This run uses the ASAP7 PDK with modified .lib files. The gates' delay, capacitance and power values were changed, so the results differ from those of the original ASAP7. The other PDK files (.lef, .gds, wire RC) are unchanged.

File: config.mk
export PLATFORM = asap7
export DESIGN_NAME = bmu_pipe
export DESIGN_NICKNAME = d
export VERILOG_FILES = /design/src/rtl/bmu_pkg.sv /design/src/rtl/bmu_lane.sv /design/src/rtl/bmu_pipe.sv
export SDC_FILE = /design/constraint.sdc
export NUM_CORES = 1
export LEC_CHECK = 0
export BC_NLDM_LIB_FILES = /design/modified/asap7sc7p5t_AO_RVT_FF_nldm_211120.lib /design/modified/asap7sc7p5t_INVBUF_RVT_FF_nldm_220122.lib /design/modified/asap7sc7p5t_OA_RVT_FF_nldm_211120.lib /design/modified/asap7sc7p5t_SIMPLE_RVT_FF_nldm_211120.lib /design/modified/asap7sc7p5t_SEQ_RVT_FF_nldm_220123.lib
export BUFFER_PORTS_ARGS = -buffer_cell BUFx3_ASAP7_75t_R
export CAP_MARGIN = 10
export CORE_MARGIN = 1.5
export CORE_UTILIZATION = 25
export CORNER = BC
export CTS_CLUSTER_SIZE = 14
export DETAILED_ROUTE_END_ITERATION = 12
export PLACE_DENSITY_LB_ADDON = 0.25
export SETUP_SLACK_MARGIN = 2.0
export SLEW_MARGIN = 20
export SYNTH_ARGS = -nofsm -noshare
export SYNTH_HDL_FRONTEND = slang
export SYNTH_HIERARCHICAL = 1
export SYNTH_MINIMUM_KEEP_SIZE = 0
export SYNTH_SLANG_ARGS = --single-unit
File: constraint.sdc
# times in ps, capacitances in fF
create_clock -name clk -period 1400 [get_ports clk]
set_input_delay 70 -clock clk [delete_from_list [all_inputs] [get_ports clk]]
set_output_delay 70 -clock clk [all_outputs]
set_load 1 [all_outputs]
File: src/rtl/bmu_pkg.sv
// Shared types and helpers for the pipelined branch-metric unit.
package bmu_pkg;

  // Hypothesis code: bit1 = expected I bit, bit0 = expected Q bit.
  typedef logic [1:0] hyp_t;

  localparam hyp_t HYP_00 = 2'b00;
  localparam hyp_t HYP_01 = 2'b01;
  localparam hyp_t HYP_10 = 2'b10;
  localparam hyp_t HYP_11 = 2'b11;

  // Metric selection, carried with each pair through the pipe.
  typedef enum logic {
    MET_L2 = 1'b0,
    MET_L1 = 1'b1
  } met_mode_e;

  // Largest soft value for a given width (strong '1').
  function automatic int soft_max(input int w);
    return (1 << w) - 1;
  endfunction

endpackage

File: src/rtl/bmu_lane.sv
// One hypothesis lane: stage-1 distance registers, stage-2 metric register.
module bmu_lane
  import bmu_pkg::*;
#(
  parameter hyp_t EXP_OBS_OUT = HYP_00,
  parameter int   SOFT_W      = 8,
  parameter int   MET_W       = 20
) (
  input  logic              clk,
  input  logic              sys_rst_n,
  input  logic              en_a,
  input  logic              en_b,
  input  logic [SOFT_W-1:0] x_i,
  input  logic [SOFT_W-1:0] x_q,
  input  logic              erase_i,
  input  logic              erase_q,
  input  logic              mode_l1,
  output logic [MET_W-1:0]  met
);

  localparam logic [SOFT_W-1:0] MAX = SOFT_W'(soft_max(SOFT_W));

  logic [SOFT_W-1:0] di_d, di_q, dq_d, dq_q;
  met_mode_e         mode_d, mode_q;
  logic [MET_W-1:0]  met_d, met_q;
  logic [MET_W-1:0]  di_w, dq_w;

  // Stage-1 distance per lane; an erased symbol contributes nothing.
  always_comb begin
    di_d   = EXP_OBS_OUT[1] ? (MAX - x_i) : x_i;
    dq_d   = EXP_OBS_OUT[0] ? (MAX - x_q) : x_q;
    mode_d = met_mode_e'(mode_l1);
    if (erase_i) di_d = '0;
    if (erase_q) dq_d = '0;
  end

  // Stage-2 metric from registered distances, widened before the math.
  always_comb begin
    di_w  = MET_W'(di_q);
    dq_w  = MET_W'(dq_q);
    met_d = (mode_q == MET_L1) ? (di_w + dq_w) : (di_w * di_w + dq_w * dq_w);
  end

  // Pipeline registers; each stage loads only when the top advances it.
  always_ff @(posedge clk or negedge sys_rst_n) begin
    if (!sys_rst_n) begin
      di_q   <= '0;
      dq_q   <= '0;
      mode_q <= MET_L2;
      met_q  <= '0;
    end else begin
      if (en_a) begin
        di_q   <= di_d;
        dq_q   <= dq_d;
        mode_q <= mode_d;
      end
      if (en_b) met_q <= met_d;
    end
  end

  assign met = met_q;

endmodule

File: src/rtl/bmu_pipe.sv
// Pipelined branch-metric unit: four hypothesis lanes, two-stage valid/ready pipe,
// delivered-symbol counter.
//
// Handshake: a pair transfers on s_valid && s_ready, metrics on m_valid && m_ready.
// Valid must not depend on ready; s_ready is combinational from downstream ready
// (no skid buffer): advB = !vB || m_ready, advA = !vA || advB, s_ready = advA.
module bmu_pipe
  import bmu_pkg::*;
#(
  parameter int SOFT_W  = 8,
  parameter int MET_W   = 20,
  parameter int TWOS_IN = 0,
  parameter int CNT_W   = 32
) (
  input  logic               clk,
  input  logic               sys_rst_n,
  input  logic               s_valid,
  output logic               s_ready,
  input  logic [SOFT_W-1:0]  in_i,
  input  logic [SOFT_W-1:0]  in_q,
  input  logic               erase_i,
  input  logic               erase_q,
  input  logic               mode_l1,
  output logic               m_valid,
  input  logic               m_ready,
  output logic [4*MET_W-1:0] met_out,
  output logic [CNT_W-1:0]   sym_count
);

  generate
    if (MET_W < 2 * SOFT_W + 1) begin : g_bad_met_w
      $error("bmu_pipe: MET_W must be at least 2*SOFT_W+1");
    end
  endgenerate

  localparam logic [SOFT_W-1:0] MSB_MASK = {1'b1, {(SOFT_W-1){1'b0}}};

  logic              va_d, va_q, vb_d, vb_q;
  logic [CNT_W-1:0]  cnt_d, cnt_q;
  logic              adv_a, adv_b, en_a, en_b;
  logic [SOFT_W-1:0] x_i, x_q;

  // Two's complement inputs become offset binary by flipping the sign bit.
  always_comb begin
    x_i = (TWOS_IN != 0) ? (in_i ^ MSB_MASK) : in_i;
    x_q = (TWOS_IN != 0) ? (in_q ^ MSB_MASK) : in_q;
  end

  // Stage advance, valid propagation and delivered-symbol count.
  always_comb begin
    adv_b = !vb_q || m_ready;
    adv_a = !va_q || adv_b;
    en_a  = adv_a && s_valid;
    en_b  = adv_b && va_q;
    va_d  = adv_a ? s_valid : va_q;
    vb_d  = adv_b ? va_q : vb_q;
    cnt_d = (vb_q && m_ready) ? (cnt_q + CNT_W'(1)) : cnt_q;
  end

  // Valid bits and counter; in-flight pairs are dropped on reset.
  always_ff @(posedge clk or negedge sys_rst_n) begin
    if (!sys_rst_n) begin
      va_q  <= 1'b0;
      vb_q  <= 1'b0;
      cnt_q <= '0;
    end else begin
      va_q  <= va_d;
      vb_q  <= vb_d;
      cnt_q <= cnt_d;
    end
  end

  for (genvar h = 0; h < 4; h++) begin : g_lane
    bmu_lane #(
      .EXP_OBS_OUT (hyp_t'(h)),
      .SOFT_W      (SOFT_W),
      .MET_W       (MET_W)
    ) u_lane (
      .clk       (clk),
      .sys_rst_n (sys_rst_n),
      .en_a      (en_a),
      .en_b      (en_b),
      .x_i       (x_i),
      .x_q       (x_q),
      .erase_i   (erase_i),
      .erase_q   (erase_q),
      .mode_l1   (mode_l1),
      .met       (met_out[h*MET_W +: MET_W])
    );
  end

  assign s_ready   = adv_a;
  assign m_valid   = vb_q;
  assign sym_count = cnt_q;

endmodule

File: asap7_excerpts/config.mk
# Excerpt of asap7/config.mk
# The design's config.mk overrides what is set with ?=.
export DONT_USE_CELLS          = *x1p*_ASAP7* *xp*_ASAP7*
export DONT_USE_CELLS          += SDF* ICG*
export MIN_ROUTING_LAYER       ?= M2
export MIN_CLK_ROUTING_LAYER   ?= M4
export MAX_ROUTING_LAYER       ?= M7
File: asap7_excerpts/tech.lef
# Excerpt of asap7/lef/asap7_tech_1x_201209.lef
LAYER M2
  TYPE ROUTING ;
  DIRECTION HORIZONTAL ;
  WIDTH 0.018 ;
  PITCH 0.045 0.036 ;
END M2
LAYER M3
  TYPE ROUTING ;
  DIRECTION VERTICAL ;
  PITCH 0.036 ;
  WIDTH 0.018 ;
END M3
LAYER M4
  TYPE ROUTING ;
  DIRECTION HORIZONTAL ;
  PITCH 0.048 ;
  WIDTH 0.024 ;
END M4
LAYER M5
  TYPE ROUTING ;
  DIRECTION VERTICAL ;
  PITCH 0.048 ;
  WIDTH 0.024 ;
END M5
LAYER M6
  TYPE ROUTING ;
  DIRECTION HORIZONTAL ;
  PITCH 0.064 ;
  WIDTH 0.032 ;
END M6
LAYER M7
  TYPE ROUTING ;
  DIRECTION VERTICAL ;
  PITCH 0.064 ;
  WIDTH 0.032 ;
  TYPE ROUTING ;
  DIRECTION VERTICAL ;
END M7
# Excerpt of asap7/lef/asap7sc7p5t_28_R_1x_220121a.lef
SITE asap7sc7p5t
  CLASS CORE ;
  SIZE 0.054 BY 0.270 ;
END asap7sc7p5t
File: asap7_excerpts/setRC.tcl
# Excerpt of asap7/setRC.tcl
# kohm/um and fF/um, for estimates until the routed wires are extracted.
set_layer_rc -layer M2 -resistance 4.62311E-02 -capacitance 1.84542E-01
set_layer_rc -layer M3 -resistance 3.63251E-02 -capacitance 1.53955E-01
set_layer_rc -layer M4 -resistance 2.03083E-02 -capacitance 1.89434E-01
set_layer_rc -layer M5 -resistance 1.93005E-02 -capacitance 1.71593E-01
set_layer_rc -layer M6 -resistance 1.18619E-02 -capacitance 1.76146E-01
set_layer_rc -layer M7 -resistance 1.25311E-02 -capacitance 1.47030E-01
set_wire_rc -signal -resistance 3.23151E-02 -capacitance 1.73323E-01
set_wire_rc -clock -resistance 5.13971E-02 -capacitance 1.44549E-01
File: asap7_excerpts/modified/cells.lib
/* modified .lib (not the original values) */
/* Excerpt of the modified library that the flow read. It holds, for a selection of cell families,
   the type with the most instances after synthesis of the first run. Some cells of the worst setup
   path after synthesis of the first run are included. Delay tables are given for some arcs of that
   path, cut to the rows and columns near its slews and loads. Where several tables fit an arc's
   edges, the slowest sets its delay; tables that set no delay on this path are left out. The other
   tables are samples, cut to their first index points. Units and nominal conditions, the same in
   each file, are given once. Everything else is left out. */
/* /design/modified/asap7sc7p5t_AO_RVT_FF_nldm_211120.lib (modified) */
library (asap7sc7p5t_AO_RVT_FF_nldm_211120) {
  delay_model : table_lookup;
  capacitive_load_unit (1,ff);
  leakage_power_unit : "1pW";
  time_unit : "1ps";
  voltage_unit : "1V";
  nom_voltage : 0.77;
  lu_table_template (delay_template_7x7_x1) {
    variable_1 : input_net_transition;
    variable_2 : total_output_net_capacitance;
  }
  cell (AO21x1_ASAP7_75t_R) {
    area : 0.08748;
    leakage_power () {
      value : 153.368;
    }
    pin (Y) {
      direction : output;
      function : "(A1 * A2) + (B)";
    }
    pin (A1) {
      direction : input;
      capacitance : 0.861811;
    }
    pin (A2) {
      direction : input;
      capacitance : 0.8815;
    }
    pin (B) {
      direction : input;
      capacitance : 0.881904;
    }
  }
  cell (AO221x1_ASAP7_75t_R) {
    area : 0.1458;
    pin (Y) {
      direction : output;
      function : "(A1 * A2) + (B1 * B2) + (C)";
      timing () {
        related_pin : "B2";
        timing_sense : positive_unate;
        timing_type : combinational;
        when : "(A1 * !A2 * B1 * !C)";
        cell_fall (delay_template_7x7_x1) {
          index_1 ("10, 20, 40");
          index_2 ("1.44, 2.88");
          values ( \
            "21.9738, 25.9792", \
            "24.7284, 28.7197", \
            "29.3199, 33.3877" \
          );
        }
      }
    }
    pin (A1) {
      direction : input;
      capacitance : 0.728913;
    }
    pin (A2) {
      direction : input;
      capacitance : 0.681395;
    }
    pin (B1) {
      direction : input;
      capacitance : 0.792905;
    }
    pin (B2) {
      direction : input;
      capacitance : 0.747245;
    }
    pin (C) {
      direction : input;
      capacitance : 0.742833;
    }
  }
}
/* /design/modified/asap7sc7p5t_INVBUF_RVT_FF_nldm_220122.lib (modified) */
library (asap7sc7p5t_INVBUF_RVT_FF_nldm_211120) {
  lu_table_template (delay_template_7x7_x1) {
    variable_1 : input_net_transition;
    variable_2 : total_output_net_capacitance;
  }
  cell (BUFx2_ASAP7_75t_R) {
    area : 0.0729;
    leakage_power () {
      value : 107.853;
    }
    pin (Y) {
      direction : output;
      function : "A";
      timing () {
        related_pin : "A";
        timing_sense : positive_unate;
        timing_type : combinational;
        cell_rise (delay_template_7x7_x1) {
          index_1 ("5, 10, 20, 40");
          index_2 ("5.76, 11.52");
          values ( \
            "17.5147, 24.5763", \
            "18.9148, 25.9751", \
            "21.379, 28.4383", \
            "24.8345, 31.9612" \
          );
        }
      }
    }
    pin (A) {
      direction : input;
      capacitance : 0.744384;
    }
  }
  cell (INVx1_ASAP7_75t_R) {
    area : 0.04374;
    leakage_power () {
      value : 62.2969;
    }
    pin (Y) {
      direction : output;
      function : "!A";
      timing () {
        related_pin : "A";
        timing_sense : negative_unate;
        timing_type : combinational;
        cell_rise (delay_template_7x7_x1) {
          index_1 ("10, 20, 40");
          index_2 ("1.44, 2.88, 5.76, 11.52");
          values ( \
            "7.54427, 10.8259, 17.3615, 30.3318", \
            "9.93696, 13.8239, 20.363, 33.2921", \
            "13.2321, 18.439, 26.3234, 39.4574" \
          );
        }
      }
    }
    pin (A) {
      direction : input;
      capacitance : 0.683716;
    }
  }
}
/* /design/modified/asap7sc7p5t_OA_RVT_FF_nldm_211120.lib (modified) */
library (asap7sc7p5t_OA_RVT_FF_nldm_211120) {
  lu_table_template (delay_template_7x7_x1) {
    variable_1 : input_net_transition;
    variable_2 : total_output_net_capacitance;
  }
  cell (OA22x2_ASAP7_75t_R) {
    area : 0.1458;
    pin (Y) {
      direction : output;
      function : "(A1 * B1) + (A1 * B2) + (A2 * B1) + (A2 * B2)";
      timing () {
        related_pin : "A1";
        timing_sense : positive_unate;
        timing_type : combinational;
        when : "(!A2 * B1 * !B2)";
        cell_fall (delay_template_7x7_x1) {
          index_1 ("10, 20");
          index_2 ("1.44, 2.88");
          values ( \
            "11.4116, 13.0035", \
            "12.7658, 14.3556" \
          );
        }
      }
    }
    pin (A1) {
      direction : input;
      capacitance : 0.85514;
    }
    pin (A2) {
      direction : input;
      capacitance : 0.909427;
    }
    pin (B1) {
      direction : input;
      capacitance : 0.788484;
    }
    pin (B2) {
      direction : input;
      capacitance : 0.865488;
    }
  }
  cell (OAI21x1_ASAP7_75t_R) {
    area : 0.11664;
    leakage_power () {
      value : 193.222;
    }
    pin (Y) {
      direction : output;
      function : "(!A1 * !A2) + (!B)";
    }
    pin (A1) {
      direction : input;
      capacitance : 1.73489;
    }
    pin (A2) {
      direction : input;
      capacitance : 1.51049;
    }
    pin (B) {
      direction : input;
      capacitance : 1.93045;
    }
  }
}
/* /design/modified/asap7sc7p5t_SIMPLE_RVT_FF_nldm_211120.lib (modified) */
library (asap7sc7p5t_SIMPLE_RVT_FF_nldm_250407) {
  lu_table_template (delay_template_7x7) {
    variable_1 : input_net_transition;
    variable_2 : total_output_net_capacitance;
  }
  power_lut_template (power_template_7x7) {
    variable_1 : input_transition_time;
    variable_2 : total_output_net_capacitance;
  }
  cell (AND2x2_ASAP7_75t_R) {
    area : 0.08748;
    cell_leakage_power : 191.004;
    leakage_power () {
      value : 191.004;
    }
    pin (Y) {
      direction : output;
      function : "(A * B)";
      timing () {
        related_pin : "A";
        timing_sense : positive_unate;
        timing_type : combinational;
        cell_rise (delay_template_7x7) {
          index_1 ("5, 10, 20");
          index_2 ("1.44, 2.88");
          values ( \
            "11.8744, 13.9077", \
            "12.667, 14.6983", \
            "14.0815, 16.1236" \
          );
        }
      }
    }
    pin (A) {
      direction : input;
      capacitance : 0.797393;
    }
    pin (B) {
      direction : input;
      capacitance : 0.813586;
    }
  }
  cell (FAx1_ASAP7_75t_R) {
    area : 0.20412;
    cell_leakage_power : 186.15;
    leakage_power () {
      value : 186.15;
    }
    pin (CON) {
      direction : output;
      function : "(!A * !B) + (!A * !CI) + (!B * !CI)";
      internal_power () {
        related_pin : "CI";
        rise_power (power_template_7x7) {
          index_1 ("5, 10");
          index_2 ("0.72, 1.44");
          values ( \
            "0.366467, 0.368991", \
            "0.361074, 0.365032" \
          );
        }
      }
    }
    pin (SN) {
      direction : output;
      function : "(A * B * !CI) + (A * !B * CI) + (!A * B * CI) + (!A * !B * !CI)";
    }
    pin (A) {
      direction : input;
      capacitance : 2.63583;
    }
    pin (B) {
      direction : input;
      capacitance : 2.89215;
    }
    pin (CI) {
      direction : input;
      capacitance : 2.13016;
    }
  }
  cell (MAJx2_ASAP7_75t_R) {
    area : 0.13122;
    pin (Y) {
      direction : output;
      function : "(A * B) + (A * C) + (B * C)";
      timing () {
        related_pin : "B";
        timing_sense : positive_unate;
        timing_type : combinational;
        when : "(A * !C)";
        cell_fall (delay_template_7x7) {
          index_1 ("20, 40");
          index_2 ("1.44, 2.88");
          values ( \
            "23.1556, 25.5068", \
            "28.0794, 30.5143" \
          );
        }
      }
    }
    pin (A) {
      direction : input;
      capacitance : 0.851515;
    }
    pin (B) {
      direction : input;
      capacitance : 1.6134;
    }
    pin (C) {
      direction : input;
      capacitance : 1.38941;
    }
  }
  cell (NAND2x1_ASAP7_75t_R) {
    area : 0.08748;
    cell_leakage_power : 86.8971;
    leakage_power () {
      value : 86.8971;
    }
    pin (Y) {
      direction : output;
      function : "(!A) + (!B)";
      timing () {
        related_pin : "A";
        timing_sense : negative_unate;
        timing_type : combinational;
        cell_rise (delay_template_7x7) {
          index_1 ("5, 10, 20");
          index_2 ("0.72, 1.44");
          values ( \
            "6.04885, 7.61062", \
            "7.3273, 8.8984", \
            "9.58955, 11.4589" \
          );
        }
      }
    }
    pin (A) {
      direction : input;
      capacitance : 1.25162;
    }
    pin (B) {
      direction : input;
      capacitance : 1.25344;
    }
  }
  cell (NOR2x1_ASAP7_75t_R) {
    area : 0.08748;
    cell_leakage_power : 69.2681;
    leakage_power () {
      value : 69.2681;
    }
    pin (Y) {
      direction : output;
      function : "(!A * !B)";
      timing () {
        related_pin : "A";
        timing_sense : negative_unate;
        timing_type : combinational;
        cell_fall (delay_template_7x7) {
          index_1 ("20, 40, 80");
          index_2 ("2.88, 5.76");
          values ( \
            "9.28615, 13.0391", \
            "12.0156, 16.4821", \
            "15.6735, 21.5335" \
          );
        }
      }
    }
    pin (A) {
      direction : input;
      capacitance : 1.26375;
    }
    pin (B) {
      direction : input;
      capacitance : 1.28086;
    }
  }
  cell (OR2x2_ASAP7_75t_R) {
    area : 0.08748;
    cell_leakage_power : 133.499;
    leakage_power () {
      value : 133.499;
    }
    pin (Y) {
      direction : output;
      function : "(A) + (B)";
    }
    pin (A) {
      direction : input;
      capacitance : 0.660237;
    }
    pin (B) {
      direction : input;
      capacitance : 0.657848;
    }
  }
  cell (OR4x1_ASAP7_75t_R) {
    area : 0.10206;
    pin (Y) {
      direction : output;
      function : "(A) + (B) + (C) + (D)";
      timing () {
        related_pin : "D";
        timing_sense : positive_unate;
        timing_type : combinational;
        cell_fall (delay_template_7x7) {
          index_1 ("5, 10");
          index_2 ("0.72, 1.44, 2.88");
          values ( \
            "15.0317, 16.7295, 19.5066", \
            "15.5007, 17.1973, 19.9715" \
          );
        }
      }
    }
    pin (A) {
      direction : input;
      capacitance : 0.755469;
    }
    pin (B) {
      direction : input;
      capacitance : 0.705692;
    }
    pin (C) {
      direction : input;
      capacitance : 0.704184;
    }
    pin (D) {
      direction : input;
      capacitance : 0.725009;
    }
  }
  cell (TIEHIx1_ASAP7_75t_R) {
    area : 0.04374;
    cell_leakage_power : 1.21078;
    leakage_power () {
      value : 1.21078;
    }
    pin (H) {
      direction : output;
      function : "1";
    }
  }
  cell (XNOR2x2_ASAP7_75t_R) {
    area : 0.16038;
    cell_leakage_power : 347.321;
    leakage_power () {
      value : 347.321;
    }
    pin (Y) {
      direction : output;
      function : "(A * B) + (!A * !B)";
      timing () {
        related_pin : "B";
        timing_sense : negative_unate;
        timing_type : combinational;
        when : "!A";
        cell_fall (delay_template_7x7) {
          index_1 ("5, 10");
          index_2 ("1.44, 2.88, 5.76");
          values ( \
            "13.0168, 14.392, 16.645", \
            "13.6529, 15.0253, 17.2781" \
          );
        }
      }
      internal_power () {
        related_pin : "B";
        rise_power (power_template_7x7) {
          index_1 ("5, 10");
          index_2 ("1.44, 2.88, 5.76");
          values ( \
            "1.44782, 1.47067, 1.49006", \
            "1.43399, 1.45547, 1.47605" \
          );
        }
      }
    }
    pin (A) {
      direction : input;
      capacitance : 1.3528;
    }
    pin (B) {
      direction : input;
      capacitance : 1.26792;
    }
  }
}
/* /design/modified/asap7sc7p5t_SEQ_RVT_FF_nldm_220123.lib (modified) */
library (asap7sc7p5t_SEQ_RVT_FF_nldm_220123) {
  lu_table_template (delay_template_7x7) {
    variable_1 : input_net_transition;
    variable_2 : total_output_net_capacitance;
  }
  power_lut_template (passive_power_template_7x1) {
    variable_1 : input_transition_time;
  }
  cell (DFFASRHQNx1_ASAP7_75t_R) {
    area : 0.37908;
    leakage_power () {
      value : 284.1;
    }
    pin (QN) {
      direction : output;
      function : "IQN";
      timing () {
        related_pin : "CLK";
        timing_sense : non_unate;
        timing_type : rising_edge;
        cell_rise (delay_template_7x7) {
          index_1 ("5, 10, 20");
          index_2 ("0.72, 1.44");
          values ( \
            "24.0135, 26.3093", \
            "24.9984, 27.3007", \
            "26.7584, 29.061" \
          );
        }
      }
    }
    pin (CLK) {
      direction : input;
      capacitance : 0.659129;
      internal_power () {
        when : "(!D * !RESETN * !SETN * !QN)";
        rise_power (passive_power_template_7x1) {
          index_1 ("5, 10, 20");
          values ( \
            "0.277635, 0.273618, 0.269727" \
          );
        }
      }
    }
    pin (D) {
      direction : input;
      capacitance : 0.816692;
    }
    pin (RESETN) {
      direction : input;
      capacitance : 1.05181;
    }
    pin (SETN) {
      direction : input;
      capacitance : 1.52544;
    }
    ff (IQN,IQNN) {
      clear : "!SETN";
      clocked_on : "CLK";
      next_state : "!D";
      preset : "!RESETN";
    }
  }
}
# results with the modified .lib
; ---- Use of the excerpt's cells after synthesis of the first run
[synth_cell_usage]
columns = cell, count, total_area_um2
row1 = INVx1, 569, 24.888
row2 = FAx1, 260, 53.071
row3 = XNOR2x2, 205, 32.878
row4 = DFFASRHQNx1, 170, 64.444
row5 = NOR2x1, 157, 13.734
row6 = BUFx2, 129, 9.404
row7 = OR2x2, 104, 9.098
row8 = AO21x1, 98, 8.573
row9 = MAJx2, 78, 10.235
row10 = AND2x2, 78, 6.823
row11 = NAND2x1, 69, 6.036
row12 = OAI21x1, 58, 6.765
row13 = OR4x1, 52, 5.307
row14 = OA22x2, 9, 1.312
row15 = AO221x1, 6, 0.875
row16 = TIEHIx1, 5, 0.219
row17 = other types (32), 421, 47.108
row18 = total, 2468, 300.771

; ---- Slew, load and delay along the worst setup path after synthesis of the first run
; OpenSTA, ideal clock, no wires.
[synth_path_start]
path_kind = reg-to-reg
launch_clk_at_ps = 0.0
[synth_arcs]
columns = cell, arc, edge_in_out, input_slew_ps, load_cap_fF, arc_delay_ps
row1 = DFFASRHQNx1, CLK -> QN, rise -> rise, 0.0, 0.74, 23.1
row2 = BUFx2, A -> Y, rise -> rise, 8.8, 6.44, 19.4
row3 = BUFx2, A -> Y, rise -> rise, 20.0, 9.36, 25.8
row4 = NOR2x1, A -> Y, rise -> fall, 27.9, 3.82, 11.7
row5 = XNOR2x2, A -> Y, fall -> rise, 14.7, 2.54, 13.0
row6 = XNOR2x2, B -> Y, rise -> fall, 6.4, 2.89, 14.6
row7 = FAx1, B -> CON, fall -> rise, 6.5, 2.64, 23.7
row8 = FAx1, CON -> SN, rise -> fall, 42.0, 2.13, 19.7
row9 = FAx1, CI -> CON, fall -> rise, 34.9, 2.89, 31.9
row10 = FAx1, CON -> SN, rise -> fall, 47.7, 2.13, 20.5
row11 = FAx1, CI -> SN, fall -> fall, 39.4, 0.68, 32.6
row12 = INVx1, A -> Y, fall -> rise, 24.4, 2.89, 14.8
row13 = (+3 left out), n/a, n/a, n/a, n/a, n/a
row14 = FAx1, B -> CON, fall -> rise, 16.4, 2.07, 23.6
row15 = FAx1, CON -> SN, rise -> fall, 36.6, 0.68, 12.2
row16 = INVx1, A -> Y, fall -> rise, 18.9, 2.89, 13.5
row17 = FAx1, B -> CON, rise -> fall, 18.1, 2.30, 21.0
row18 = INVx1, A -> Y, fall -> rise, 29.7, 2.13, 13.7
row19 = FAx1, CI -> CON, rise -> fall, 17.1, 2.86, 21.9
row20 = MAJx2, B -> Y, fall -> fall, 34.2, 1.39, 26.6
row21 = MAJx2, C -> Y, fall -> fall, 9.2, 2.09, 20.2
row22 = AO221x1, B2 -> Y, fall -> fall, 11.0, 2.00, 23.8
row23 = OA22x2, A1 -> Y, fall -> fall, 14.4, 1.87, 12.5
row24 = OR4x1, D -> Y, fall -> fall, 5.9, 1.21, 16.3
row25 = NAND2x1, A -> Y, fall -> rise, 7.7, 0.82, 7.0
[synth_path_end]
arrival_ps = 502.3
t_required_ps = 1390.4
path_slack_ps = 888.1

# results with the modified .lib
==> metrics.csv, run 1 <==
metric;value;unit
RSZ-0062 raised after global routing;no;
io pins;137;
headroom to the max-slew limit;35.5;%
diode count;0;
period utilisation layout;38.2;%
Starting DRT DRC Count;414;
gr usage total;6.10;%
Clock Latency Late Sink;68;ps
PwrDens;3860;nW/µm²
htree depth;4;
leading post-synthesis cells by instance count;569 x INVx1, 260 x FAx1, 205 x XNOR2x2;
CP endpoint kind;flip-flop;
most area-hungry cell type in the Yosys netlist;DFFASRHQNx1;
CTS clk-pin slew, worst paths;12;ps
worst ir drop on vdd;1350;µV
TNS Setup;0;ps
non-filler instance count after layout;2987;
worst setup margin;865;ps
CTS tree;built;
Worst Skew;10.2;ps
first-pass GRT wire length;10.9;mm
post-synthesis cell area;301;µm²
grt ovf;0;
M2 usage;15.4;%
WL/cell;2.38;µm
Clock Sinks;170;
#FFs+latches synth;170;
Slew @ Worst Pin;206;ps
# hold bufs at CTS;0;
worst hold-check path type;in2reg;
Die ar.;1420;µm²
CP max FO;15;
final setup fails;0;
fraction of layout cells with a size suffix above 1;30.1;%
Placement Cell Area;319;µm²
Final HPWL DP;5.63;mm
post-synthesis sequential area ratio;21.4;%
CORE AREA;1200;µm²
Synth top area share;21.4;%
post-layout minimum cycle time;535;ps
crit path launch type;flip-flop;
busiest grt layer;M2;
Synth area leaders;DFFASRHQNx1 21%, FAx1 18%, XNOR2x2 11%;
CTS-repair resized insts;0;
DR vias/cell;6.68;
Synth Instances;2468;
Synth Flop Type;DFFASRHQNx1;
Final GP Congestion;0.560;
Max Root-Sink Buffers;2;
M3 Track Usage GR;11.3;%
Max Cap Viol;0;
pre-CTS setup slack;869;ps
antenna viol nets, final;0;
Post-Route WL;7.12;mm
Hold Worst Slack;15.0;ps
most frequent cell after synthesis;INVx1;
status;completed;
Root Driver;BUFx8;
CTS Buf Count;17;
die width;37.7;µm
first-pass detailed-route iteration total;4;
M4 Track Usage GR;1.43;%
Cells after DPL;2955;
number of global-route vias before repair;18400;
async set-reset flop share out of synthesis;100;%
routed via count;20000;
warnings from Yosys;36;
die span in y;37.7;µm
Fin. Hold Viols;0;
max-slew violations;0;
CP required;1454;ps
largest net degree at the start of global routing;66;
Data arrival, critical path;589;ps
DRC violations left;0;
starting density of the core;25.1;%
Layout area overhead;9.10;%
WS Path Type;reg2reg;
Final Power;1.27;mW
FMAX;1870;MHz
# port buffers;124;
Netlist cell types;48;
total setup buffers inserted after CTS;0;
Leak Pwr;338;nW
nets;2937;
Cell Rows;128;
Mapped Avg Cell Area;0.122;µm²
Util after Layout;27.4;%
post-route cell area;328;µm²
-- layout make-up --
cell class	instances	area, µm²
inverters	571	25.0
clock buffers	17	5.31
tie cells	182	7.96
flip-flops and latches	170	64.4
well taps	321	9.36
fillers	5655	870
clock inverters	14	3.46
multi-input cells	1583	201
repair buffers	129	11.7
-- state kept, by name, summed over array words and instances, names as in the netlist --
signal,flops
m_valid,1
g_lane.u_lane/met,68
sym_count,32
g_lane.u_lane/dq_q,32
g_lane.u_lane/mode_q,4
va_q,1
g_lane.u_lane/di_q,32
-- layer usage --
| layer | vias up | routed length (µm) | part of all wire, % |
|---|---|---|---|
| M2 | 11900 | 3180 | 45 |
| M3 | 707 | 3320 | 47 |
| M7 | - | 0 | 0 |
| M6 | 0 | 0 | 0 |
| M5 | 2 | 244 | 3.4 |
| M4 | 92 | 377 | 5.3 |
| M1 | 7234 | - | - |
-- worst paths after layout --
check	start	to	slack, ps	cells past startpoint
worst max-delay path	g_lane[0].u_lane/di_q[2]$_DFFE_PN0P_	g_lane[0].u_lane/met[16]$_DFFE_PN0P_	865	20
worst min-delay path	s_valid	va_q$_DFFE_PN0P_	15	3
worst max register to register	g_lane[0].u_lane/di_q[2]$_DFFE_PN0P_	g_lane[0].u_lane/met[16]$_DFFE_PN0P_	865	20
worst min register to register	g_lane[3].u_lane/met[10]$_DFFE_PN0P_	g_lane[3].u_lane/met[10]$_DFFE_PN0P_	25	1
max in group asynchronous	sys_rst_n	g_lane[1].u_lane/met[9]$_DFFE_PN0P_	1167	4
min in group asynchronous	sys_rst_n	g_lane[0].u_lane/met[10]$_DFFE_PN0P_	29	1
-- kinds of logic (layout without fill, tap and decap cells) --
group | after synthesis | count (layout) | share of synthesized area, %
other | 9 | 182 | 0.131
adder cells (fa/ha/maj) | 338 | 338 | 21.0
XOR/XNOR | 261 | 261 | 13.9
buffers and inverters | 706 | 731 | 11.6
AND/OR/NAND/NOR | 646 | 646 | 19.3
flip-flops | 170 | 170 | 21.4
AO/OA/AOI/OAI | 338 | 338 | 12.5
-- placed cells by master, fill, tap and decap left out, drive strengths merged --
master,Yosys,final
INV,571,576
FA,260,260
XNOR2,209,209
DFFASRHQN,170,170
TIEHI,5,170
NOR2,157,157
BUF,135,146
OR3,105,105
OR2,104,104
AO21,101,101
AND2,78,78
MAJ,78,78
NAND2,70,70
OAI21,58,58
OA21,57,57
AND3,56,56
OR4,55,55
XOR2,52,52
OA211,37,37
AOI21,23,23
OAI22,20,20
TIELO,4,12
OR5,9,9
OA22,9,9
CKINVDC,0,9
AND4,8,8
AO22,8,8
AO221,7,7
OA33,5,5
AO32,5,5
OA221,3,3
AND5,2,2
AOI22,2,2
AOI211,1,1
NAND3,1,1
AO31,1,1
NOR3,1,1
OA222,1,1
-- worst max-delay path, cell delays in order, from the launching register on --
cell         delay, ps
DFFASRHQNx1         57
NOR2x1              18
XNOR2x2             14
XNOR2x2             15
FAx1                45
FAx1                56
FAx1                37
INVx1               15
FAx1                27
INVx1               13
FAx1                38
INVx1               14
FAx1                22
INVx1               14
FAx1                22
MAJx2               27
MAJx2               21
AO221x1             25
OA22x2              13
OR4x1               16
NAND2x1              7
-- power by group --
| group | internal, mW | switching, mW | total, mW |
|---|---|---|---|
| clock | 0.128 | 0.115 | 0.243 |
| sequential | 0.172 | 0.0821 | 0.254 |
| combinational | 0.326 | 0.442 | 0.769 |
| total | 0.626 | 0.640 | 1.27 |
No activity file was read; power rests on OpenSTA's default activity.
==> inputs of run 2 (changes only) <==
--- a/config.mk
+++ b/config.mk
@@ -5,6 +5,7 @@
 export SDC_FILE = /design/constraint.sdc
 export NUM_CORES = 1
 export LEC_CHECK = 0
+export ABC_AREA = 1
 export BC_NLDM_LIB_FILES = /design/modified/asap7sc7p5t_AO_RVT_FF_nldm_211120.lib /design/modified/asap7sc7p5t_INVBUF_RVT_FF_nldm_220122.lib /design/modified/asap7sc7p5t_OA_RVT_FF_nldm_211120.lib /design/modified/asap7sc7p5t_SIMPLE_RVT_FF_nldm_211120.lib /design/modified/asap7sc7p5t_SEQ_RVT_FF_nldm_220123.lib
 export BUFFER_PORTS_ARGS = -buffer_cell BUFx3_ASAP7_75t_R
 export CAP_MARGIN = 10
==> constraint.sdc (replaced) <==
# times in ps, capacitances in fF
create_clock -name clk -period 540 [get_ports clk]
set_input_delay 27 -clock clk [delete_from_list [all_inputs] [get_ports clk]]
set_output_delay 27 -clock clk [all_outputs]
set_load 1 [all_outputs]
# results with the modified .lib
==> run 2 against run 1 <==
Maximum frequency increased by 7.8%. Sequential share of layout area decreased by 0.92 points. Design area is 4.9% higher. Largest power group unchanged.
==> metrics.csv, run 2 <==
metric;value;unit
Data arrival, critical path;550;ps
leading post-synthesis cells by instance count;615 x INVx1, 384 x NOR2x1, 260 x FAx1;
antenna viol nets, final;0;
largest net degree at the start of global routing;55;
headroom to the max-slew limit;40.0;%
Synth top area share;20.9;%
Final HPWL DP;6.20;mm
TNS Setup;0;ps
Cell Rows;129;
commonest non-fill, non-tap cell in the layout;INVx1;
grt ovf;0;
worst ir drop on vdd;2790;µV
#FFs+latches synth;170;
max-slew violations;0;
# port buffers;124;
CORE AREA;1220;µm²
fillers;5889;
first-pass detailed-route iteration total;6;
WL/cell;2.38;µm
nets;3170;
Synth Instances;2559;
Worst Skew;11.3;ps
Final GP Congestion;0.578;
post-layout minimum cycle time;496;ps
first-pass GRT wire length;11.5;mm
gr usage total;6.49;%
final setup fails;0;
Die ar.;1450;µm²
most frequent cell after synthesis;INVx1;
Slew @ Worst Pin;192;ps
Starting DRT DRC Count;431;
crit path launch type;flip-flop;
Mapped Avg Cell Area;0.120;µm²
die width;38.1;µm
Util after Layout;28.2;%
number of global-route vias before repair;19600;
CTS clk-pin slew, worst paths;18;ps
DR vias/cell;6.49;
CTS tree;built;
commonest non-fill, non-tap cells in the layout;615 x INVx1, 384 x NOR2x1, 260 x FAx1;
Layout area overhead;11.7;%
CP max FO;11;
Max Cap Viol;0;
period utilisation layout;91.9;%
most area-hungry cell type in the Yosys netlist;DFFASRHQNx1;
CP endpoint kind;flip-flop;
worst hold-check path type;in2reg;
htree depth;4;
die span in y;38.1;µm
status;completed;
DRC violations left;0;
PwrDens;9300;nW/µm²
io pins;137;
RSZ-0062 raised after global routing;no;
Clock Latency Late Sink;70;ps
Synth area leaders;DFFASRHQNx1 21%, FAx1 17%, NOR2x1 11%;
max FFs per register;68;
diode count;0;
Final Power;3.20;mW
total setup buffers inserted after CTS;0;
CP required;594;ps
starting density of the core;25.2;%
post-synthesis sequential area ratio;20.9;%
CTS Buf Count;17;
area of the multi-input gates;205;µm²
async set-reset flop share out of synthesis;100;%
Leak Pwr;338;nW
WS Path Type;reg2reg;
Root Driver;BUFx8;
Clock Sinks;170;
routed via count;20900;
Max Root-Sink Buffers;2;
warnings from Yosys;36;
Hold Worst Slack;6.77;ps
Netlist cell types;47;
register area;64.4;µm²
post-synthesis cell area;308;µm²
fraction of layout cells with a size suffix above 1;24.7;%
Post-Route WL;7.66;mm
FMAX;2020;MHz
Synth Flop Type;DFFASRHQNx1;
Fin. Hold Viols;0;
-- run 2: final timing paths --
kind,start,end,slack [ps],cells past startpoint
min reg2reg,g_lane[2].u_lane/met[4]$_DFFE_PN0P_,g_lane[2].u_lane/met[4]$_DFFE_PN0P_,25,1
min in group asynchronous,sys_rst_n,g_lane[3].u_lane/met[16]$_DFFE_PN0P_,12,4
max,g_lane[0].u_lane/di_q[0]$_DFFE_PN0P_,g_lane[0].u_lane/met[14]$_DFFE_PN0P_,44,21
min,mode_l1,g_lane[0].u_lane/mode_q$_DFFE_PN0P_,7,4
max reg2reg,g_lane[0].u_lane/di_q[0]$_DFFE_PN0P_,g_lane[0].u_lane/met[14]$_DFFE_PN0P_,44,21
max in group asynchronous,sys_rst_n,sym_count[31]$_DFFE_PN0P_,436,5
-- run 2: critical path, stage by stage, from the launching register on --
cell         delay (ps)
DFFASRHQNx1          54
NOR2x1               16
XOR2x2               16
XOR2x2               14
FAx1                 43
FAx1                 59
FAx1                 41
INVx1                16
FAx1                 28
INVx1                13
FAx1                 37
INVx1                14
FAx1                 16
INVx1                17
FAx1                 16
INVx1                16
AND3x1               23
NOR2x1                8
NOR3x1                5
NOR2x1                7
AND2x2               14
OAI21x1               5
-- run 2: timing repair --
action                                 4_1_cts  5_1_grt
resized for setup                            0        0
hold buffers                                72        0
endpoints found under the hold margin      132        0
-- run 2: stage by stage --
| stage | cell area [µm²] | setup WS (ps) | cells |
|---|---|---|---|
| after global routing | 344 | 23.8 | 3223 |
| after floorplan | 316 | 74.4 | 2732 |
| after detailed placement | 330 | 49.1 | 3119 |
| after CTS | 344 | 36.4 | 3223 |
| after global placement | 330 | 48.9 | 3119 |
| final | 344 | 43.8 | 3223 |
-- run 2: final cells by class --
class,instances,area share (%)
well taps,323,2.74
clock inverters,15,1.09
clock buffers,17,1.54
flip-flops and latches,170,18.7
repair buffers,225,5.43
inverters,657,8.74
multi-input cells,1634,59.4
tie cells,182,2.31
-- run 2: logic make-up after synthesis --
family / after synthesis / synth area share, %
other: 9 / 0.128
AND/OR/NAND/NOR: 752 / 22.6
buffers and inverters: 746 / 12.6
AO/OA/AOI/OAI: 382 / 14.2
adder cells (fa/ha/maj): 277 / 17.9
flip-flops: 170 / 20.9
XOR/XNOR: 223 / 11.6
-- run 2: power breakdown --
| group | switching, mW | internal [mW] |
|---|---|---|
| Combinational | 1.27 | 0.707 |
| Clock | 0.338 | 0.344 |
| Sequential | 0.133 | 0.413 |
| Total | 1.74 | 1.46 |
-- run 2: layer usage --
metal	vias up	global-route usage (%)	routed length, µm
M2	12500	15.9	3300
M4	107	1.37	422
M5	0	1.15	143
M7	-	0	0
M1	7542	-	-
M3	771	13.1	3800
M6	0	0	0
==> inputs of run 3 (changes only) <==
--- a/config.mk
+++ b/config.mk
@@ -10,12 +10,11 @@
 export BUFFER_PORTS_ARGS = -buffer_cell BUFx3_ASAP7_75t_R
 export CAP_MARGIN = 10
 export CORE_MARGIN = 1.5
-export CORE_UTILIZATION = 25
+export CORE_UTILIZATION = 39
 export CORNER = BC
 export CTS_CLUSTER_SIZE = 14
 export DETAILED_ROUTE_END_ITERATION = 12
 export PLACE_DENSITY_LB_ADDON = 0.25
-export SETUP_SLACK_MARGIN = 2.0
 export SLEW_MARGIN = 20
 export SYNTH_ARGS = -nofsm -noshare
 export SYNTH_HDL_FRONTEND = slang
# results with the modified .lib
==> run 3 against run 2 <==
Non-clock buffer count shrank 14. Die area shrank 33%. Design area shrank 1.2%. Worst hold slack lost 3.7 ps. Critical path type unchanged.
==> metrics.csv, run 3 (synthesis results as in run 2) <==
metric;value;unit
sequential power share;17.3;%
PwrDens;9300;nW/µm²
worst ir drop on vdd;4510;µV
top sig layer;M5;
crit path launch type;flip-flop;
Hold Path Sink;g_lane[1].u_lane/dq_q[3]$_DFFE_PN0P_;
register area;64.4;µm²
CTS Buf Count;17;
DRC violations left;0;
M2 WL;2.52;mm
Net Switching;1.68;mW
Max Root-Sink Buffers;2;
DR vias/cell;6.61;
WL/cell;2.12;µm
Final GP Congestion;0.580;
max-slew violations;0;
area of the multi-input gates;205;µm²
htree depth;4;
switch share;53.0;%
nets;3156;
reg2reg start;g_lane[0].u_lane/di_q[1]$_DFFE_PN0P_;
WS Path Type;reg2reg;
# port buffers;124;
die span in y;31.1;µm
gr usage total;8.56;%
CORE AREA;781;µm²
r2r endpoint;g_lane[0].u_lane/met[14]$_DFFE_PN0P_;
post-layout minimum cycle time;489;ps
CP max FO;10;
CP required;598;ps
RSZ-0062 raised after global routing;no;
Data arrival, critical path;547;ps
hold depth;5;
Worst Setup SP;g_lane[0].u_lane/di_q[1]$_DFFE_PN0P_;
CTS tree;built;
fraction of layout cells with a size suffix above 1;24.3;%
Clk pwr share;20.5;%
fillers;4052;
Slew @ Worst Pin;152;ps
# hold bufs at CTS;61;
status;completed;
first-pass detailed-route iteration total;4;
Combinational Power Share;62.2;%
Worst R2R Setup Slack;51;ps
Clock Sinks;170;
commonest non-fill, non-tap cell in the layout;INVx1;
number of global-route vias before repair;19900;
Clock Latency Late Sink;76;ps
antenna viol nets, final;0;
grt ovf;0;
CP endpoint kind;flip-flop;
diode count;0;
headroom to the max-slew limit;52.4;%
Cell Rows;103;
Leak Pwr;336;nW
total setup buffers inserted after CTS;0;
Fin. Hold Viols;0;
final setup fails;0;
Max Cap Viol;0;
starting density of the core;39.5;%
Die ar.;968;µm²
CTS clk-pin slew, worst paths;13;ps
first-pass GRT wire length;10.6;mm
largest net degree at the start of global routing;55;
commonest non-fill, non-tap cells in the layout;617 x INVx1, 384 x NOR2x1, 260 x FAx1;
Final Power;3.16;mW
max FFs per register;68;
Final HPWL DP;5.56;mm
WL M3;3.51;mm
Worst R2R Path Depth;19;
Starting DRT DRC Count;504;
worst min-delay path startpoint;in_q[3];
M4 layer wire length in the routed design;481;µm
TNS Setup;0;ps
Post-Route WL;6.67;mm
Int Pwr;1.49;mW
Worst Skew;22.0;ps
Layout area overhead;10.3;%
CTS-repair resized insts;0;
die width;31.1;µm
io pins;137;
period utilisation layout;90.6;%
routed via count;20800;
FMAX;2040;MHz
Root Driver;BUFx8;
worst hold-check path type;in2reg;
[run 3: routing by layer]
| layer | up-vias | track usage (%) |
|---|---|---|
| M6 | 0 | 0 |
| M3 | 1032 | 18.4 |
| M1 | 7510 | - |
| M4 | 141 | 1.40 |
| M7 | - | 0 |
| M2 | 12100 | 20.0 |
| M5 | 0 | 1.60 |
[run 3: final cells by class]
cell class              count  share of cell area, %
multi-input cells        1634                   60.2
flip-flops and latches    170                   18.9
inverters                 657                   8.85
repair buffers            211                   5.21
tie cells                 182                   2.34
well taps                 258                   2.21
clock buffers              19                   1.75
clock inverters            13                  0.532
[run 3: worst max-delay path: stages (launching register included)]
cell	delay, ps
DFFASRHQNx1	52
INVx2	26
NAND2x1	22
FAx1	27
INVx1	18
FAx1	47
FAx1	34
INVx1	13
FAx1	28
INVx1	14
FAx1	29
INVx1	14
FAx1	60
XOR2x2	22
AND3x1	20
NOR2x1	8
NOR3x1	5
NOR2x1	8
AND2x2	14
OAI21x1	5
[run 3: worst max-delay path by stage]
stage,to,slack [ps],cells after the start
detailed placement,g_lane[0].u_lane/met[14]$_DFFE_PN0P_,53,19
global route,g_lane[0].u_lane/met[14]$_DFFE_PN0P_,25,19
floorplan,g_lane[2].u_lane/met[11]$_DFFE_PN0P_,74,21
global placement,g_lane[0].u_lane/met[14]$_DFFE_PN0P_,54,19
finish,g_lane[0].u_lane/met[14]$_DFFE_PN0P_,51,19
CTS,g_lane[0].u_lane/met[14]$_DFFE_PN0P_,55,19
[run 3: stage by stage]
| stage | util [%] | instance area [µm²] | hold WS, ps | instances | worst slack (ps) |
|---|---|---|---|---|---|
| finish | 43.6 | 340 | 3.03 | 3144 | 50.6 |
| global route | 43.6 | 340 | 0.322 | 3144 | 25.3 |
| CTS | 43.5 | 340 | 0.529 | 3141 | 55.0 |
| detailed placement | 42.0 | 328 | 25.3 | 3048 | 53.1 |
| global placement | 41.9 | 327 | 25.4 | 3047 | 53.8 |
| floorplan | - | 316 | 16.0 | 2732 | 74.4 |
[run 3: power by group through the flow]
stage | clock network [mW] | registers [mW] | logic, mW
after floorplan | 0 | 0.483 | 1.76
after global placement | 0 | 0.555 | 1.95
after detailed placement | 0 | 0.556 | 1.97
after CTS | 0.650 | 0.549 | 1.98
after global routing | 0.672 | 0.556 | 2.07
final | 0.648 | 0.548 | 1.97
